## config.mk

```make
export PLATFORM = asap7
export DESIGN_NAME = kmeans_centroid_update_k3_d2_flat
export DESIGN_NICKNAME = d
export VERILOG_FILES = /design/src/rtl/kmeans_centroid_update_k3_d2_if.sv /design/src/rtl/kmeans_centroid_update_k3_d2.sv /design/src/flat_wrapper.sv
export SDC_FILE = /design/constraint.sdc
export NUM_CORES = 1
export LEC_CHECK = 0
export BUFFER_PORTS_ARGS = -buffer_cell BUFx2_ASAP7_75t_R
export CAP_MARGIN = 5
export CORE_UTILIZATION = 55
export CORNER = TC
export CTS_CLUSTER_DIAMETER = 8
export DETAILED_ROUTE_END_ITERATION = 10
export HOLD_SLACK_MARGIN = 10.0
export MAX_ROUTING_LAYER = M5
export PLACE_DENSITY = 0.76
export SLEW_MARGIN = 20
export SYNTH_ARGS = -nofsm -noshare
export SYNTH_HDL_FRONTEND = slang
export SYNTH_SLANG_ARGS = --single-unit
```

## constraint.sdc

```tcl
# times in ps, capacitances in fF
create_clock -name clk -period 4230 [get_ports clk]
set_clock_uncertainty 15 [all_clocks]
set_input_delay 0 -clock clk [delete_from_list [all_inputs] [get_ports clk]]
set_output_delay 0 -clock clk [all_outputs]
set_load 5 [all_outputs]
```

## src/rtl/kmeans_centroid_update_k3_d2_if.sv

```systemverilog
// Sample/flush bus and centroid result bus of the k=3, d=2 centroid update block.
interface kmeans_centroid_update_k3_d2_if #(
  parameter int unsigned input_data_width  = 16,
  parameter int unsigned centroid_id_width = 2
);
  logic                          in_valid;
  logic                          in_ready;
  logic [input_data_width-1:0]   in_data0;
  logic [input_data_width-1:0]   in_data1;
  logic [centroid_id_width-1:0]  in_centroid_id;
  logic                          flush;
  logic [input_data_width-1:0]   centroid0_d0, centroid0_d1;
  logic [input_data_width-1:0]   centroid1_d0, centroid1_d1;
  logic [input_data_width-1:0]   centroid2_d0, centroid2_d1;
  logic [input_data_width-1:0]   new_centroid0_d0, new_centroid0_d1;
  logic [input_data_width-1:0]   new_centroid1_d0, new_centroid1_d1;
  logic [input_data_width-1:0]   new_centroid2_d0, new_centroid2_d1;
  logic                          out_valid;
  logic                          count_ovf;

  modport master (
    output in_valid, in_data0, in_data1, in_centroid_id, flush,
           centroid0_d0, centroid0_d1, centroid1_d0, centroid1_d1,
           centroid2_d0, centroid2_d1,
    input  in_ready, new_centroid0_d0, new_centroid0_d1, new_centroid1_d0,
           new_centroid1_d1, new_centroid2_d0, new_centroid2_d1,
           out_valid, count_ovf
  );

  modport slave (
    input  in_valid, in_data0, in_data1, in_centroid_id, flush,
           centroid0_d0, centroid0_d1, centroid1_d0, centroid1_d1,
           centroid2_d0, centroid2_d1,
    output in_ready, new_centroid0_d0, new_centroid0_d1, new_centroid1_d0,
           new_centroid1_d1, new_centroid2_d0, new_centroid2_d1,
           out_valid, count_ovf
  );
endinterface

```

## src/rtl/kmeans_centroid_update_k3_d2.sv

```systemverilog
// Per-centroid sum/count accumulation and sequential mean division for k=3, d=2.
// Optional KMEANS_CENTROID_ROUND_EN selects round-half-up means instead of floor.
module kmeans_centroid_update_k3_d2 #(
  parameter int unsigned input_data_width  = 16,
  parameter int unsigned centroid_id_width = 2,
  parameter int unsigned count_width       = 16
) (
  input logic clk,
  input logic rst,
  kmeans_centroid_update_k3_d2_if.slave bus
);
  localparam int unsigned W     = input_data_width;
  localparam int unsigned CW    = count_width;
  localparam int unsigned ACC_W = W + CW;
  localparam int unsigned BIT_W = $clog2(ACC_W + 1);
`ifdef KMEANS_CENTROID_ROUND_EN
  localparam int unsigned DVD_W = ACC_W + 1;
`else
  localparam int unsigned DVD_W = ACC_W;
`endif

  typedef enum logic [1:0] {ACC, DIV, DONE} state_t;

  state_t             state_q, state_d;
  logic [ACC_W-1:0]   sum_q  [3][2];
  logic [CW-1:0]      cnt_q  [3];
  logic [W-1:0]       newc_q [3][2];
  logic [W-1:0]       cin    [3][2];
  logic               ready_q, out_valid_q, ovf_q;
  logic [2:0]         slot_q;
  logic [BIT_W-1:0]   bit_q;
  logic [CW-1:0]      rem_q;
  logic [ACC_W-1:0]   quo_q;
  logic [W-1:0]       hold_q;

  logic [1:0]         k_c;
  logic               d_c;
  logic [CW-1:0]      divisor_c;
  logic [DVD_W-1:0]   dvd_c;
  logic [CW:0]        rem_sh_c;
  logic               ge_c;
  logic [CW-1:0]      rem_nx_c;
  logic [ACC_W-1:0]   quo_nx_c;
  logic [W-1:0]       res_c;
  logic               accept_c;

  assign cin[0][0] = bus.centroid0_d0;  assign cin[0][1] = bus.centroid0_d1;
  assign cin[1][0] = bus.centroid1_d0;  assign cin[1][1] = bus.centroid1_d1;
  assign cin[2][0] = bus.centroid2_d0;  assign cin[2][1] = bus.centroid2_d1;

  assign bus.new_centroid0_d0 = newc_q[0][0];  assign bus.new_centroid0_d1 = newc_q[0][1];
  assign bus.new_centroid1_d0 = newc_q[1][0];  assign bus.new_centroid1_d1 = newc_q[1][1];
  assign bus.new_centroid2_d0 = newc_q[2][0];  assign bus.new_centroid2_d1 = newc_q[2][1];
  assign bus.in_ready  = ready_q;
  assign bus.out_valid = out_valid_q;
  assign bus.count_ovf = ovf_q;

  always_ff @(posedge clk or posedge rst) begin
    if (rst) state_q <= ACC;
    else     state_q <= state_d;
  end

  always_comb begin
    state_d = state_q;
    case (state_q)
      ACC:     if (bus.flush) state_d = DIV;
      DIV:     if (slot_q == 3'd5 && bit_q == BIT_W'(ACC_W)) state_d = DONE;
      DONE:    state_d = ACC;
      default: state_d = ACC;
    endcase
  end

  // One restoring-division step on the current slot; slot index = 2*k + d.
  always_comb begin
    k_c       = slot_q[2:1];
    d_c       = slot_q[0];
    divisor_c = cnt_q[k_c];
`ifdef KMEANS_CENTROID_ROUND_EN
    dvd_c     = {1'b0, sum_q[k_c][d_c]} + DVD_W'(cnt_q[k_c] >> 1);
`else
    dvd_c     = sum_q[k_c][d_c];
`endif
    rem_sh_c  = {rem_q, quo_q[ACC_W-1]};
    ge_c      = rem_sh_c >= {1'b0, divisor_c};
    rem_nx_c  = ge_c ? (rem_sh_c[CW-1:0] - divisor_c) : rem_sh_c[CW-1:0];
    quo_nx_c  = {quo_q[ACC_W-2:0], ge_c};
`ifdef KMEANS_CENTROID_ROUND_EN
    res_c     = (|quo_nx_c[ACC_W-1:W]) ? {W{1'b1}} : quo_nx_c[W-1:0];
`else
    res_c     = quo_nx_c[W-1:0];
`endif
    accept_c  = bus.in_valid && ready_q && (32'(bus.in_centroid_id) < 32'd3);
  end

  always_ff @(posedge clk or posedge rst) begin
    if (rst) begin
      for (int i = 0; i < 3; i++) begin
        cnt_q[i] <= '0;
        for (int j = 0; j < 2; j++) begin
          sum_q[i][j]  <= '0;
          newc_q[i][j] <= '0;
        end
      end
      ready_q     <= 1'b1;
      out_valid_q <= 1'b0;
      ovf_q       <= 1'b0;
      slot_q      <= '0;
      bit_q       <= '0;
      rem_q       <= '0;
      quo_q       <= '0;
      hold_q      <= '0;
    end else begin
      out_valid_q <= 1'b0;
      ready_q     <= (state_d == ACC);
      case (state_q)
        ACC: begin
          slot_q <= '0;
          bit_q  <= '0;
          if (accept_c) begin
            // A saturated counter drops the sample so the sum stays consistent with the count.
            if (&cnt_q[bus.in_centroid_id]) begin
              ovf_q <= 1'b1;
            end else begin
              sum_q[bus.in_centroid_id][0] <= sum_q[bus.in_centroid_id][0] + ACC_W'(bus.in_data0);
              sum_q[bus.in_centroid_id][1] <= sum_q[bus.in_centroid_id][1] + ACC_W'(bus.in_data1);
              cnt_q[bus.in_centroid_id]    <= cnt_q[bus.in_centroid_id] + CW'(1);
            end
          end
        end
        DIV: begin
          if (bit_q == '0) begin
            // The rounded dividend's top bit seeds the remainder; its quotient bit is always 0.
`ifdef KMEANS_CENTROID_ROUND_EN
            rem_q <= CW'(dvd_c[ACC_W]);
            quo_q <= dvd_c[ACC_W-1:0];
`else
            rem_q <= '0;
            quo_q <= dvd_c;
`endif
            hold_q <= cin[k_c][d_c];
            bit_q  <= BIT_W'(1);
          end else begin
            rem_q <= rem_nx_c;
            quo_q <= quo_nx_c;
            if (bit_q == BIT_W'(ACC_W)) begin
              newc_q[k_c][d_c] <= (divisor_c == '0) ? hold_q : res_c;
              bit_q            <= '0;
              slot_q           <= slot_q + 3'd1;
            end else begin
              bit_q <= bit_q + BIT_W'(1);
            end
          end
        end
        DONE: begin
          out_valid_q <= 1'b1;
          ovf_q       <= 1'b0;
          for (int i = 0; i < 3; i++) begin
            cnt_q[i] <= '0;
            for (int j = 0; j < 2; j++) sum_q[i][j] <= '0;
          end
        end
        default: ;
      endcase
    end
  end
endmodule

```

## src/flat_wrapper.sv

```systemverilog
// flat-port wrapper written by rule: the top's interface ports become plain ports
module kmeans_centroid_update_k3_d2_flat 
#(
  parameter int unsigned input_data_width  = 16,
  parameter int unsigned centroid_id_width = 2,
  parameter int unsigned count_width       = 16
)
  (clk, rst, bus_in_valid, bus_in_data0, bus_in_data1, bus_in_centroid_id, bus_flush, bus_centroid0_d0, bus_centroid0_d1, bus_centroid1_d0, bus_centroid1_d1, bus_centroid2_d0, bus_centroid2_d1, bus_in_ready, bus_new_centroid0_d0, bus_new_centroid0_d1, bus_new_centroid1_d0, bus_new_centroid1_d1, bus_new_centroid2_d0, bus_new_centroid2_d1, bus_out_valid, bus_count_ovf);
  kmeans_centroid_update_k3_d2_if #(.input_data_width(input_data_width), .centroid_id_width(centroid_id_width)) bus_i ();
  input logic clk;
  input logic rst;
  input wire logic [$bits(bus_i.in_valid)-1:0] bus_in_valid;
  input wire logic [$bits(bus_i.in_data0)-1:0] bus_in_data0;
  input wire logic [$bits(bus_i.in_data1)-1:0] bus_in_data1;
  input wire logic [$bits(bus_i.in_centroid_id)-1:0] bus_in_centroid_id;
  input wire logic [$bits(bus_i.flush)-1:0] bus_flush;
  input wire logic [$bits(bus_i.centroid0_d0)-1:0] bus_centroid0_d0;
  input wire logic [$bits(bus_i.centroid0_d1)-1:0] bus_centroid0_d1;
  input wire logic [$bits(bus_i.centroid1_d0)-1:0] bus_centroid1_d0;
  input wire logic [$bits(bus_i.centroid1_d1)-1:0] bus_centroid1_d1;
  input wire logic [$bits(bus_i.centroid2_d0)-1:0] bus_centroid2_d0;
  input wire logic [$bits(bus_i.centroid2_d1)-1:0] bus_centroid2_d1;
  output wire logic [$bits(bus_i.in_ready)-1:0] bus_in_ready;
  output wire logic [$bits(bus_i.new_centroid0_d0)-1:0] bus_new_centroid0_d0;
  output wire logic [$bits(bus_i.new_centroid0_d1)-1:0] bus_new_centroid0_d1;
  output wire logic [$bits(bus_i.new_centroid1_d0)-1:0] bus_new_centroid1_d0;
  output wire logic [$bits(bus_i.new_centroid1_d1)-1:0] bus_new_centroid1_d1;
  output wire logic [$bits(bus_i.new_centroid2_d0)-1:0] bus_new_centroid2_d0;
  output wire logic [$bits(bus_i.new_centroid2_d1)-1:0] bus_new_centroid2_d1;
  output wire logic [$bits(bus_i.out_valid)-1:0] bus_out_valid;
  output wire logic [$bits(bus_i.count_ovf)-1:0] bus_count_ovf;
  assign bus_i.in_valid = bus_in_valid;
  assign bus_i.in_data0 = bus_in_data0;
  assign bus_i.in_data1 = bus_in_data1;
  assign bus_i.in_centroid_id = bus_in_centroid_id;
  assign bus_i.flush = bus_flush;
  assign bus_i.centroid0_d0 = bus_centroid0_d0;
  assign bus_i.centroid0_d1 = bus_centroid0_d1;
  assign bus_i.centroid1_d0 = bus_centroid1_d0;
  assign bus_i.centroid1_d1 = bus_centroid1_d1;
  assign bus_i.centroid2_d0 = bus_centroid2_d0;
  assign bus_i.centroid2_d1 = bus_centroid2_d1;
  assign bus_in_ready = bus_i.in_ready;
  assign bus_new_centroid0_d0 = bus_i.new_centroid0_d0;
  assign bus_new_centroid0_d1 = bus_i.new_centroid0_d1;
  assign bus_new_centroid1_d0 = bus_i.new_centroid1_d0;
  assign bus_new_centroid1_d1 = bus_i.new_centroid1_d1;
  assign bus_new_centroid2_d0 = bus_i.new_centroid2_d0;
  assign bus_new_centroid2_d1 = bus_i.new_centroid2_d1;
  assign bus_out_valid = bus_i.out_valid;
  assign bus_count_ovf = bus_i.count_ovf;
  kmeans_centroid_update_k3_d2 #(.input_data_width(input_data_width), .centroid_id_width(centroid_id_width), .count_width(count_width)) u_core (.clk(clk), .rst(rst), .bus(bus_i));
endmodule
```

# Word-level counts from Yosys, hierarchy flattened
# Cells that the tools add are included.
[classes]
n_addsub = 6
reduce_logical = 18
muxes = 58
magnitude_cmp = 8
mul = 0
eq_ne = 9
bitwise_logic = 4
n_shift = 0
div = 0
[ops]
columns = ["cell", "n"]
rows = [
  ["$bwmux 192", 2],
  ["$mux 192", 2],
  ["$pmux 192 s2", 1],
  ["$mux 64", 5],
  ["$bmux 64 s2", 2],
  ["$demux 64 s2", 2],
  ["$mux 32", 8],
  ["$mux 16", 12],
  ["$bwmux 96", 1],
  ["$mux 48", 2],
  ["$pmux 48 s2", 1],
  ["$add 32x16->32", 2],
  ["$bmux 16 s2", 2],
  ["$bmux 32 s2", 1],
  ["$demux 32 s2", 1],
  ["$bwmux 48", 1],
  ["$demux 16 s2", 1],
  ["$ge 17x16->1", 1],
  ["$add 16x1->16 const B", 1],
  ["$demux 16 s1", 1],
  ["$logic_not 16->1", 1],
  ["$reduce_and 16->1", 1],
  ["$sub 16x16->16", 1],
  ["$mux 6", 2],
  ["other kinds (29)", 49],
]
[word_totals]
wordCells = 127
mem_bits_rw = 0
romBits = 0
in_bits = 134
memories = 0
latchBits = 0
register_bits = 414

# Logic depth before layout (Yosys ltp)
# Gate-level depths: netlist of the first run.
[depth]
word_depth = 10
depth_mapped = 16

# Worst setup path before layout of the first run
# No wires, ideal clock.
[synth_path]
path_kind = "register to register"
startpoint = "register u_core.slot_q[1]"
endpoint = "register u_core.rem_q[14]"
period_less_slack_ps = 523.9
t_arrival_ps = 500.2
path_slack_ps = 3706.1
stages_incl_launch_ff = 17
cell_sequence = "DFFASRHQNx1 -> BUFx3 -> BUFx2 -> AND2x2 -> AO211x2 -> NAND2x1 -> AND2x2 -> FAx1 -> NOR2x1 -> OA31x2 -> AO221x1 -> AO211x2 -> AND3x1 -> OA211x2 -> XNOR2x2 -> OR3x1 -> AO32x1"
[synth_via]
elab_chain_len = 7
word_cells_on_any_way = 8
classes_between = "1 x add/sub; 1 x order compare; 5 x mux; 1 x bitwise"
[synth_rtl]
columns = ["item", "line_no", "text"]
rows = [
  ["from (decl)", "kmeans_centroid_update_k3_d2.sv:30", "logic [2:0] slot_q;"],
  ["from (signal assigned)", "kmeans_centroid_update_k3_d2.sv:148", "slot_q <= slot_q + 3'd1;"],
  ["$not 2->3 (implied by the code) (*)", "kmeans_centroid_update_k3_d2.sv:77", "divisor_c = cnt_q[k_c];"],
  ["$bmux 16 s2 (*)", "kmeans_centroid_update_k3_d2.sv:77", ""],
  ["$mux 16 (implied by the code) (*) (2 in a row)", "kmeans_centroid_update_k3_d2.sv:77", ""],
  ["$sub 16x16->16 or $ge 17x16->1 (tied branches)", "kmeans_centroid_update_k3_d2.sv:85, kmeans_centroid_update_k3_d2.sv:84", ""],
  ["$mux 16 (*)", "kmeans_centroid_update_k3_d2.sv:85", "rem_nx_c = ge_c ? (rem_sh_c[CW-1:0] - divisor_c) : rem_sh_c[CW-1:0];"],
  ["$mux 16 (*)", "kmeans_centroid_update_k3_d2.sv:131", "if (bit_q == '0) begin"],
  ["to (signal assigned)", "kmeans_centroid_update_k3_d2.sv:143", "rem_q <= rem_nx_c;"],
  ["to (decl)", "kmeans_centroid_update_k3_d2.sv:32", "logic [CW-1:0] rem_q;"],
]
# Every way passes the cells marked *; elsewhere a longest branch is shown, timed or not. The select of a mux whose other input is x is not followed.
# A chain may end at the register's enable or synchronous reset.

# Worst setup path after layout of the first run
# Same ends and word-level chain as after synthesis.

==> flow_metrics.py, run 1 <==
metrics = {
    "status": {
        "status": "complete, no violations",
    },
    "worst_setup_path": {
        "crit_required_ps": 4298,
        "critical_path.max_stage_delay_ps": 95,
        "setup.worst_path.start_class": "flop",
        "worstPathMaxFanout": 62,
        "cp.arrival_ps": 763,
        "path_common_cell": "OR3x1",
        "crit_buf_inv": 2,
        "critPathCaptureType": "flop",
        "reg2reg_slack_ps": 3536,
        "rr_worst_depth": 15,
        "timing.rr.end": "u_core.rem_q[14]$_DFFE_PP0P_",
        "worstSetupPathType": "reg2reg",
        "crit_family": "simple AND/OR/NAND/NOR gates",
        "rr_startpoint": "u_core.slot_q[1]$_DFFE_PP0P_",
        "crit_chain": "BUFx3 > INVx3 > OR3x1 > NAND2x1 > AND2x2 > FAx1 > NOR2x1 > OA31x2 > AO221x1 > AO211x2 > AND3x1 > OA211x2 > XNOR2x2 > OR3x1 > AO32x1",
        "critPathSlowestCell": "DFFASRHQNx1",
    },
    "routing": {
        "num_vias": 32600,
        "drt_iter0_markers": 916,
        "drcViolationCount": 0,
        "drt-vias-per-instance": 8.32,
        "wirelength_um": 10700,
        "drt_first_pass_iters": 4,
        "antenna_left": 0,
        "wire_per_inst_um": 2.72,
    },
    "sta": {
        "setup_slack_ps": 3536,
        "timing.final.crit_share_pct": 16.4,
        "hold_viol": 0,
        "slew_violations": 0,
        "worst_pin_slew_ps": 262,
        "fin_tns_setup_ps": 0,
        "maxSlewHeadroom_pct": 18.1,
        "rsz0062_at_grt": "false",
        "setup_viol": 0,
        "fmax_ghz": 1.44,
        "fin_crit_ps": 694,
    },
    "global_route": {
        "grt_max_degree": 106,
        "track_usage_pct": 18.8,
        "grt_overflow": 0,
        "first_global_vias": 29000,
        "grt_pass1_wl_um": 16100,
    },
    "finish": {
        "regMostFlops": "u_core.sum_q",
        "n_fill_cell": 3628,
        "regArea_sq_um": 157,
        "layout-drive-gt1-share_pct": 34.8,
        "final_cell_mix": "BUFx2, DFFASRHQNx1, TIEHIx1, INVx1, AO21x1",
        "layout_commonest_cell": "BUFx2",
        "nets": 3778,
        "syn2layout_area_growth_pct": 15.8,
        "num_antenna_cells": 0,
        "largest_reg_flops": 192,
        "top_regs": "u_core.sum_q x192, u_core.cnt_q x48, u_core.quo_q x32",
        "final_area_sq_um": 472,
        "multi_input_area_sq_um": 218,
    },
    "yosys": {
        "synthSimpleGateAreaFrac_pct": 15.8,
        "ys.flop_type": "DFFASRHQNx1",
        "syn-cell-area_sq_um": 408,
        "synth_comb_area_leader": "compound AO/OA/AOI/OAI gates",
        "synthXorXnorAreaFrac_pct": 3.70,
        "yosysWarnings": 1,
        "ys_seq_area_share_pct": 38.5,
        "synthAdderAreaFrac_pct": 1.15,
        "synthCells": 2870,
        "synth-compound-area-share_pct": 32.9,
        "ys_seq_elements": 414,
        "avgSynthCellArea_sq_um": 0.142,
        "ys_types": 50,
        "synthArstFlopShare_pct": 100,
    },
    "power_and_ir_drop": {
        "p_per_area_mw_per_mm2": 889,
        "peakVddDrop_uv": 651,
        "power_leakage_nw": 352,
    },
    "placed_design": {
        "placed_cell_area_sq_um": 436,
        "hpwl_um": 6930,
        "place_congestion": 0.669,
        "port_buffers": 232,
        "dp_worst_setup_slack_ps": 3493,
    },
    "worst_hold_path": {
        "holdPathEnd": "u_core.sum_q[11]$_DFFE_PP0P_",
        "holdPathStages": 7,
        "min_from": "bus_in_data1[11]",
        "hold_path_class": "in2reg",
    },
    "die": {
        "die_y_um": 29.2,
        "dieArea_sq_um": 854,
        "rows": 100,
        "ios": 233,
        "core-area_sq_um": 733,
        "dieWidth_um": 29.2,
        "start_util_pct": 55.6,
    },
    "cts": {
        "clk_path_buf_depth": 3,
        "cts_tree": "done",
        "clkSlewWorstSetupHoldPaths_ps": 15,
        "clock_latency_ps": 93,
        "cts.sinks": 414,
        "root_buffer": "BUFx8",
        "numCtsBuffers": 34,
        "htreeDepth": 2,
    },
    "job": {
        "max_cap_viol_count": 0,
    },
}
-- Yosys cell counts, types with 62 or more instances --
cell type,instances,share of area (%)
AO221x1,62,2.2
DFFASRHQNx1,414,38
OA211x2,108,3.1
OR3x1,70,1.5
INVx1,333,3.6
NAND2x1,135,2.9
OAI22x1,216,7.7
AO21x1,323,6.9
NOR2x1,118,2.5
XNOR2x2,71,2.8
AND2x2,216,4.6
AND3x1,71,1.5
BUFx2,150,2.7
-- kinds of logic (layout without fill, tap and decap cells) --
logic type	Yosys count	after routing
compound gates	1067	1067
xor+xnor	94	94
fa+ha+maj	34	34
buf+inv	550	932
flops	414	414
other cells	1	414
simple gates	710	710
-- power by group --
| part | internal [W] | total, W | switching (W) |
|---|---|---|---|
| clock network | 0.0000617 | 0.000113 | 0.0000512 |
| logic | 0.0000867 | 0.000174 | 0.0000870 |
| registers | 0.000115 | 0.000133 | 0.0000175 |
| total | 0.000264 | 0.000420 | 0.000156 |
-- tightest hold or removal path, stage by stage --
cell     delay [ps]
BUFx2            13
BUFx2            20
BUFx2            21
OR3x1            16
AND2x2           23
XNOR2x2          29
OAI22x1          10
-- through the flow --
step           cells  util (%)  power (W)  hold slack (ps)
2_1_floorplan   3283         -   0.000275            -15.7
3_3_place_gp    3584      59.4   0.000292             4.03
3_5_place_dp    3584      59.4   0.000294             4.04
4_1_cts         3910      64.1   0.000417             10.1
5_1_grt         3916      64.4   0.000431             10.5
6_report        3916      64.4   0.000420             13.4
-- metal layers --
layer	GRT usage (%)	up-vias	wire, um
M7	-	-	0
M6	-	0	0
M5	2.65	0	321
M4	3.21	282	1520
M3	30.6	2912	5380
M2	34.0	18000	3440
M1	-	11400	-
-- worst max-delay path by stage --
stage                                  from                            end  slack (ps)  cells past startpoint
6_report       u_core.slot_q[1]$_DFFE_PP0P_   u_core.rem_q[14]$_DFFE_PP0P_        3536                     15
5_1_grt        u_core.slot_q[1]$_DFFE_PP0P_   u_core.rem_q[14]$_DFFE_PP0P_        3512                     15
4_1_cts        u_core.slot_q[1]$_DFFE_PP0P_   u_core.rem_q[14]$_DFFE_PP0P_        3534                     15
3_5_place_dp          bus_in_centroid_id[0]   u_core.sum_q[56]$_DFFE_PP0P_        3493                     16
3_3_place_gp          bus_in_centroid_id[0]   u_core.sum_q[48]$_DFFE_PP0P_        3506                     16
2_1_floorplan                           rst  u_core.bus.in_ready$_DFF_PP1_        2646                      1
-- cell type report --
| cell class | count | area share (%) |
|---|---|---|
| Multi-Input combinational cell | 1905 | 46.2 |
| Sequential cell | 414 | 33.2 |
| Timing Repair Buffer | 533 | 8.75 |
| Tie cell | 414 | 3.83 |
| Inverter | 339 | 3.19 |
| Clock buffer | 42 | 2.47 |
| Tap cell | 251 | 1.55 |
| Clock inverter | 18 | 0.772 |
-- what timing repair did --
item / CTS / global route
hold endpoints to repair: 241 / 0
setup buffers: 0 / 0
endpoints found under the setup margin: 0 / 0
hold buffers: 266 / 0
(Power assumes the default switching activity.)
==> run 2, diff against run 1 <==
--- a/config.mk
+++ b/config.mk
@@ -13,7 +13,7 @@
 export DETAILED_ROUTE_END_ITERATION = 10
 export HOLD_SLACK_MARGIN = 10.0
 export MAX_ROUTING_LAYER = M5
-export PLACE_DENSITY = 0.76
+export PLACE_DENSITY = 0.79
 export SLEW_MARGIN = 20
 export SYNTH_ARGS = -nofsm -noshare
 export SYNTH_HDL_FRONTEND = slang
==> constraint.sdc (replaced) <==
# times in ps, capacitances in fF
create_clock -name clk -period 600 [get_ports clk]
set_clock_uncertainty 15 [all_clocks]
set_input_delay 0 -clock clk [delete_from_list [all_inputs] [get_ports clk]]
set_output_delay 0 -clock clk [all_outputs]
set_load 5 [all_outputs]
==> run 2 against run 1 <==
Compared with the run above: sequential share of layout area down 0.18 points; combinational power rose to 7.1 times the previous value; maximum frequency up 21%; global-route usage up 0.32 points; via count is 0.71% higher; clock power rose to 6.9 times the previous value; die area did not move; first-iteration DRC count shrank 11%; critical path type unchanged; critical endpoint is now u_core.sum_q[46]$_DFFE_PP0P_; largest power group unchanged.
==> flow_metrics.py, run 2 (same netlist as run 1, synthesis figures left out) <==
metrics = {
    "routing": {
        "dr_wl_m4_um": 1770,
        "drcViolationCount": 0,
        "drt_iter0_markers": 812,
        "drt_first_pass_iters": 5,
        "wl_m3_um": 5360,
        "num_vias": 32800,
        "wire_per_inst_um": 2.73,
        "wl_m2_um": 3330,
        "drt-vias-per-instance": 8.32,
        "wirelength_um": 10800,
        "antenna_left": 0,
    },
    "worst_setup_path": {
        "crit_required_ps": 656,
        "reg2reg_slack_ps": 28,
        "rr_worst_depth": 16,
        "worstSetupPathType": "reg2reg",
        "cp.arrival_ps": 628,
        "setup.worst_path.start_class": "flop",
        "rr_startpoint": "u_core.sum_q[32]$_DFFE_PP0P_",
        "worstPathMaxFanout": 4,
        "critPathCaptureType": "flop",
        "timing.rr.end": "u_core.sum_q[46]$_DFFE_PP0P_",
    },
    "worst_hold_path": {
        "hold_path_class": "in2async",
    },
    "sta": {
        "maxSlewHeadroom_pct": 4.26,
        "rsz0062_at_grt": "false",
        "hold_viol": 0,
        "fmax_ghz": 1.75,
        "setup_slack_ps": 27.6,
        "slew_violations": 0,
        "setup_viol": 0,
        "fin_tns_setup_ps": 0,
        "timing.final.crit_share_pct": 95.4,
        "worst_pin_slew_ps": 306,
        "fin_crit_ps": 572,
    },
    "power_and_ir_drop": {
        "power_leakage_nw": 358,
        "total_power_w": 0.00295,
        "p_per_area_mw_per_mm2": 6200,
        "peakVddDrop_uv": 4650,
    },
    "finish": {
        "final_area_sq_um": 475,
        "nets": 3805,
        "num_antenna_cells": 0,
        "top_regs": "u_core.sum_q x192, u_core.cnt_q x48, u_core.quo_q x32",
        "largest_reg_flops": 192,
        "n_fill_cell": 3432,
        "regMostFlops": "u_core.sum_q",
        "fin_util_pct": 64.7,
        "layout-drive-gt1-share_pct": 35.3,
        "final_cell_mix": "BUFx2, DFFASRHQNx1, TIEHIx1, INVx1, AO21x1",
        "syn2layout_area_growth_pct": 16.4,
        "layout_commonest_cell": "BUFx2",
    },
    "die": {
        "dieWidth_um": 29.2,
        "ios": 233,
        "core-area_sq_um": 733,
        "start_util_pct": 55.6,
        "dieArea_sq_um": 854,
        "rows": 100,
        "die_y_um": 29.2,
    },
    "cts": {
        "holdBufCountCts": 266,
        "cts_setup_buffers": 0,
        "clkSlewWorstSetupHoldPaths_ps": 14,
        "cts_tree": "done",
        "htreeDepth": 2,
        "clock_latency_ps": 95,
        "root_buffer": "BUFx8",
        "clk_path_buf_depth": 3,
        "cts.sinks": 414,
        "numCtsBuffers": 34,
    },
    "status": {
        "status": "complete, no violations",
    },
    "placed_design": {
        "place_congestion": 0.652,
        "hpwl_um": 7170,
        "port_buffers": 232,
        "placed_cell_area_sq_um": 439,
        "dp_worst_setup_slack_ps": 40.2,
    },
    "global_route": {
        "grt_overflow": 0,
        "first_global_vias": 29500,
        "track_usage_pct": 19.1,
        "grt_max_degree": 111,
        "grt_pass1_wl_um": 16400,
    },
    "job": {
        "max_cap_viol_count": 0,
    },
}
-- run 2: cell types whose count changed in the layout (fill, tap and decap cells not counted), moves of 2 or more --
cell,before,now
BUFx3,23,41
INVx4,5,1
BUFx8,10,8
CKINVDCx5p33,1,3
INVx3,3,6
BUFx2,496,499
INVx5,0,3
CKINVDCx8,2,0
BUFx10,2,6
BUFx16f,36,34
BUFx6f,7,14
-- run 2: report_power, final --
| group | total, W | internal [W] | switching [W] |
|---|---|---|---|
| sequential | 0.000940 | 0.000813 | 0.000127 |
| combinational | 0.00123 | 0.000615 | 0.000614 |
| clock | 0.000777 | 0.000430 | 0.000348 |
| total | 0.00295 | 0.00186 | 0.00109 |
-- run 2: worst max path at each step --
stage	start	to	slack, ps
3_3_place_gp	u_core.sum_q[32]$_DFFE_PP0P_	u_core.sum_q[48]$_DFFE_PP0P_	43
2_1_floorplan	rst	u_core.bus.in_ready$_DFF_PP1_	58
5_1_grt	u_core.sum_q[32]$_DFFE_PP0P_	u_core.sum_q[46]$_DFFE_PP0P_	20
3_5_place_dp	u_core.sum_q[32]$_DFFE_PP0P_	u_core.sum_q[56]$_DFFE_PP0P_	40
4_1_cts	u_core.sum_q[32]$_DFFE_PP0P_	u_core.sum_q[46]$_DFFE_PP0P_	30
6_report	u_core.sum_q[32]$_DFFE_PP0P_	u_core.sum_q[46]$_DFFE_PP0P_	28
-- run 2: critical path: stages, from the launching register on --
cell	delay [ps]
DFFASRHQNx1	68
NAND2x1	12
OA211x2	37
OA21x2	28
INVx1	18
FAx1	41
AND2x2	34
AO221x1	32
OA33x2	40
AO32x1	41
AO22x1	38
OR2x2	30
AO21x1	24
XOR2x2	26
BUFx2	24
OAI22x1	16
BUFx2	24
-- run 2: final cells by class --
| type | count | area (sq um) | share of cell area (%) |
|---|---|---|---|
| multi-input cells | 1905 | 218 | 46.0 |
| repair buffers | 560 | 44.3 | 9.34 |
| inverters | 339 | 15.1 | 3.19 |
| clock inverters | 17 | 3.00 | 0.633 |
| flip-flops and latches | 414 | 157 | 33.1 |
| tie cells | 414 | 18.1 | 3.81 |
| well taps | 251 | 7.32 | 1.54 |
| clock buffers | 44 | 11.8 | 2.48 |
-- run 2: metrics by stage --
step / instances / hold WS, ps
final: 3944 / 13.8
after global routing: 3944 / 10.8
after CTS: 3940 / 10.0
after detailed placement: 3613 / 5.01
after global placement: 3612 / 5.00
after floorplan: 3283 / -15.7
-- run 2: routing by layer --
layer  share of wire [%]  vias to the layer above  global-route usage (%)
M4                    16                      264                    4.18
M6                     0                        0                       -
M2                    31                    17900                    34.2
M1                     -                    11400                       -
M5                   2.9                        0                    2.78
M7                     0                        -                       -
M3                    50                     3203                    30.7
==> run 3, diff against run 2 <==
--- a/config.mk
+++ b/config.mk
@@ -14,6 +14,7 @@
 export HOLD_SLACK_MARGIN = 10.0
 export MAX_ROUTING_LAYER = M5
 export PLACE_DENSITY = 0.79
+export RECOVER_POWER = 100
 export SLEW_MARGIN = 20
 export SYNTH_ARGS = -nofsm -noshare
 export SYNTH_HDL_FRONTEND = slang
==> run 3 against run 2 <==
Compared with the run above: largest cell class unchanged; worst hold slack improved by 0.75 ps; the run now ends with capacitance limit, slew limit unresolved; routed wire length about the same; critical endpoint is now u_core.sum_q[27]$_DFFE_PP0P_; global-route usage unchanged; register-to-register slack got worse by 7 ps; sequential power about the same; combinational power about the same.
==> flow_metrics.py, run 3 (same netlist as run 1, synthesis figures left out) <==
metrics = {
    "finish": {
        "nets": 3805,
        "multi_input_area_sq_um": 218,
        "regArea_sq_um": 157,
        "layout_commonest_cell": "BUFx2",
        "syn2layout_area_growth_pct": 16.0,
        "top_regs": "u_core.sum_q x192, u_core.cnt_q x48, u_core.quo_q x32",
        "final_cell_mix": "BUFx2, DFFASRHQNx1, TIEHIx1, INVx1, AO21x1",
        "regMostFlops": "u_core.sum_q",
        "layout-drive-gt1-share_pct": 35.1,
        "num_antenna_cells": 0,
        "largest_reg_flops": 192,
        "n_fill_cell": 3464,
    },
    "cts": {
        "cts.sinks": 414,
        "root_buffer": "BUFx8",
        "cts_setup_buffers": 0,
        "clk_path_buf_depth": 3,
        "cts_tree": "done",
        "numCtsBuffers": 34,
        "htreeDepth": 2,
        "holdBufCountCts": 266,
        "clock_latency_ps": 94,
        "clkSlewWorstSetupHoldPaths_ps": 13,
    },
    "worst_setup_path": {
        "path_common_cell": "OR3x1",
        "rr_worst_depth": 9,
        "setup.worst_path.start_class": "flop",
        "critical_path.max_stage_delay_ps": 76,
        "worstSetupPathType": "reg2reg",
        "timing.rr.end": "u_core.sum_q[27]$_DFFE_PP0P_",
        "crit_chain": "AND2x2 > AO211x2 > AO222x2 > OR3x1 > OR4x1 > OR3x1 > AO32x2 > BUFx3 > OAI22x1",
        "crit_buf_inv": 1,
        "crit_start": "u_core.cnt_q[1]$_DFFE_PP0P_",
        "rr_startpoint": "u_core.cnt_q[1]$_DFFE_PP0P_",
        "path_depth": 9,
        "crit_family": "simple AND/OR/NAND/NOR gates",
        "critPathCaptureType": "flop",
        "critPathSlowestCell": "DFFASRHQNx1",
        "endpoint": "u_core.sum_q[27]$_DFFE_PP0P_",
        "cp.arrival_ps": 624,
        "worstPathMaxFanout": 38,
        "reg2reg_slack_ps": 21,
        "crit_required_ps": 645,
    },
    "global_route": {
        "grt_pass1_wl_um": 16400,
        "grt_max_degree": 111,
        "track_usage_pct": 19.1,
        "first_global_vias": 29500,
        "grt_overflow": 0,
    },
    "die": {
        "dieArea_sq_um": 854,
        "dieWidth_um": 29.2,
        "rows": 100,
        "die_y_um": 29.2,
        "ios": 233,
        "core-area_sq_um": 733,
        "start_util_pct": 55.6,
    },
    "power_and_ir_drop": {
        "seq_power_share_pct": 32.0,
        "swShare_pct": 36.9,
        "intPower_w": 0.00185,
        "pwr-share-clk_pct": 26.4,
        "p_per_area_mw_per_mm2": 6220,
        "total_power_w": 0.00294,
        "power_leakage_nw": 353,
        "peakVddDrop_uv": 4670,
        "comb_power_share_pct": 41.5,
        "p_switching_w": 0.00109,
    },
    "sta": {
        "rsz0062_at_grt": "false",
        "timing.final.crit_share_pct": 96.6,
        "setup_viol": 0,
        "fin_crit_ps": 579,
        "setup_slack_ps": 20.6,
        "fmax_ghz": 1.73,
        "maxSlewHeadroom_pct": -83.2,
        "fin_tns_setup_ps": 0,
        "slew_violations": 188,
        "holdWs_ps": 14.6,
        "worst_pin_slew_ps": 586,
        "hold_viol": 0,
    },
    "worst_hold_path": {
        "hold_path_class": "in2reg",
    },
    "routing": {
        "drt_first_pass_iters": 7,
        "wirelength_um": 10800,
        "drt_iter0_markers": 836,
        "wire_per_inst_um": 2.73,
        "num_vias": 32800,
        "drt-vias-per-instance": 8.31,
        "antenna_left": 0,
        "drcViolationCount": 0,
    },
    "status": {
        "violations": "capacitance limit, slew limit",
        "status": "finished with violations",
    },
    "placed_design": {
        "place_congestion": 0.652,
        "port_buffers": 232,
        "dp_worst_setup_slack_ps": 40.2,
        "hpwl_um": 7170,
    },
    "job": {
        "max_cap_viol_count": 1,
    },
}
run 3: cell count changes in the layout (fill, tap and decap cells not counted):
cell     delta
BUFx2      +20
BUFx3      -10
INVx1       +5
BUFx16f     -4
BUFx6f      -4
INVx2       -3
BUFx10      -2
OR3x1       +2
OR3x2       -2
BUFx5       +1
BUFx8       -1
INVx11      -1
INVx3       -1
run 3: worst reg2reg max path: cells and delay by family (launching register included):
family | cells | stage delay [ps]
DFF | 1 | 76
buffers and inverters | 1 | 72
and+or+nand+nor | 4 | 188
AOI/OAI and AO/OA | 4 | 196
run 3: final cells by class:
class	count	area share, %
well taps	251	1.55
flip-flops and latches	414	33.2
tie cells	414	3.83
repair buffers	560	9.00
multi-input cells	1905	46.1
clock buffers	44	2.49
clock inverters	17	0.635
inverters	339	3.16
run 3: worst min-delay path by stage:
stage,startpoint,endpoint,slack [ps],depth (start not counted)
after global routing,bus_centroid1_d1[11],u_core.hold_q[11]$_DFFE_PP0P_,11,8
after floorplan,bus_flush,u_core.bus.in_ready$_DFF_PP1_,-16,1
final,bus_in_data1[1],u_core.sum_q[65]$_DFFE_PP0P_,15,8
after global placement,bus_flush,u_core.bus.in_ready$_DFF_PP1_,5,2
after CTS,bus_centroid1_d1[11],u_core.hold_q[11]$_DFFE_PP0P_,10,8
after detailed placement,bus_flush,u_core.bus.in_ready$_DFF_PP1_,5,2
run 3: power by group through the flow:
stage	Combinational [W]	Clock, W	Sequential (W)
CTS	0.00121	0.000778	0.000939
global placement	0.00111	0	0.000949
finish	0.00122	0.000777	0.000941
detailed placement	0.00113	0	0.000952
floorplan	0.00100	0	0.000924
global route	0.00127	0.000803	0.000948
run 3: per-stage QoR:
step	instances	utilization, %	cell area, sq um
floorplan	3283	-	426
global placement	3612	59.8	439
detailed placement	3613	59.9	439
CTS	3940	64.6	474
global route	3944	64.5	473
finish	3944	64.5	473
run 3: metal layers:
metal / wire length [um] / track usage, %
M2: 3270 / 34.2
M7: 0 / -
M6: 0 / -
M3: 5350 / 30.7
M4: 1830 / 4.18
M5: 324 / 2.78
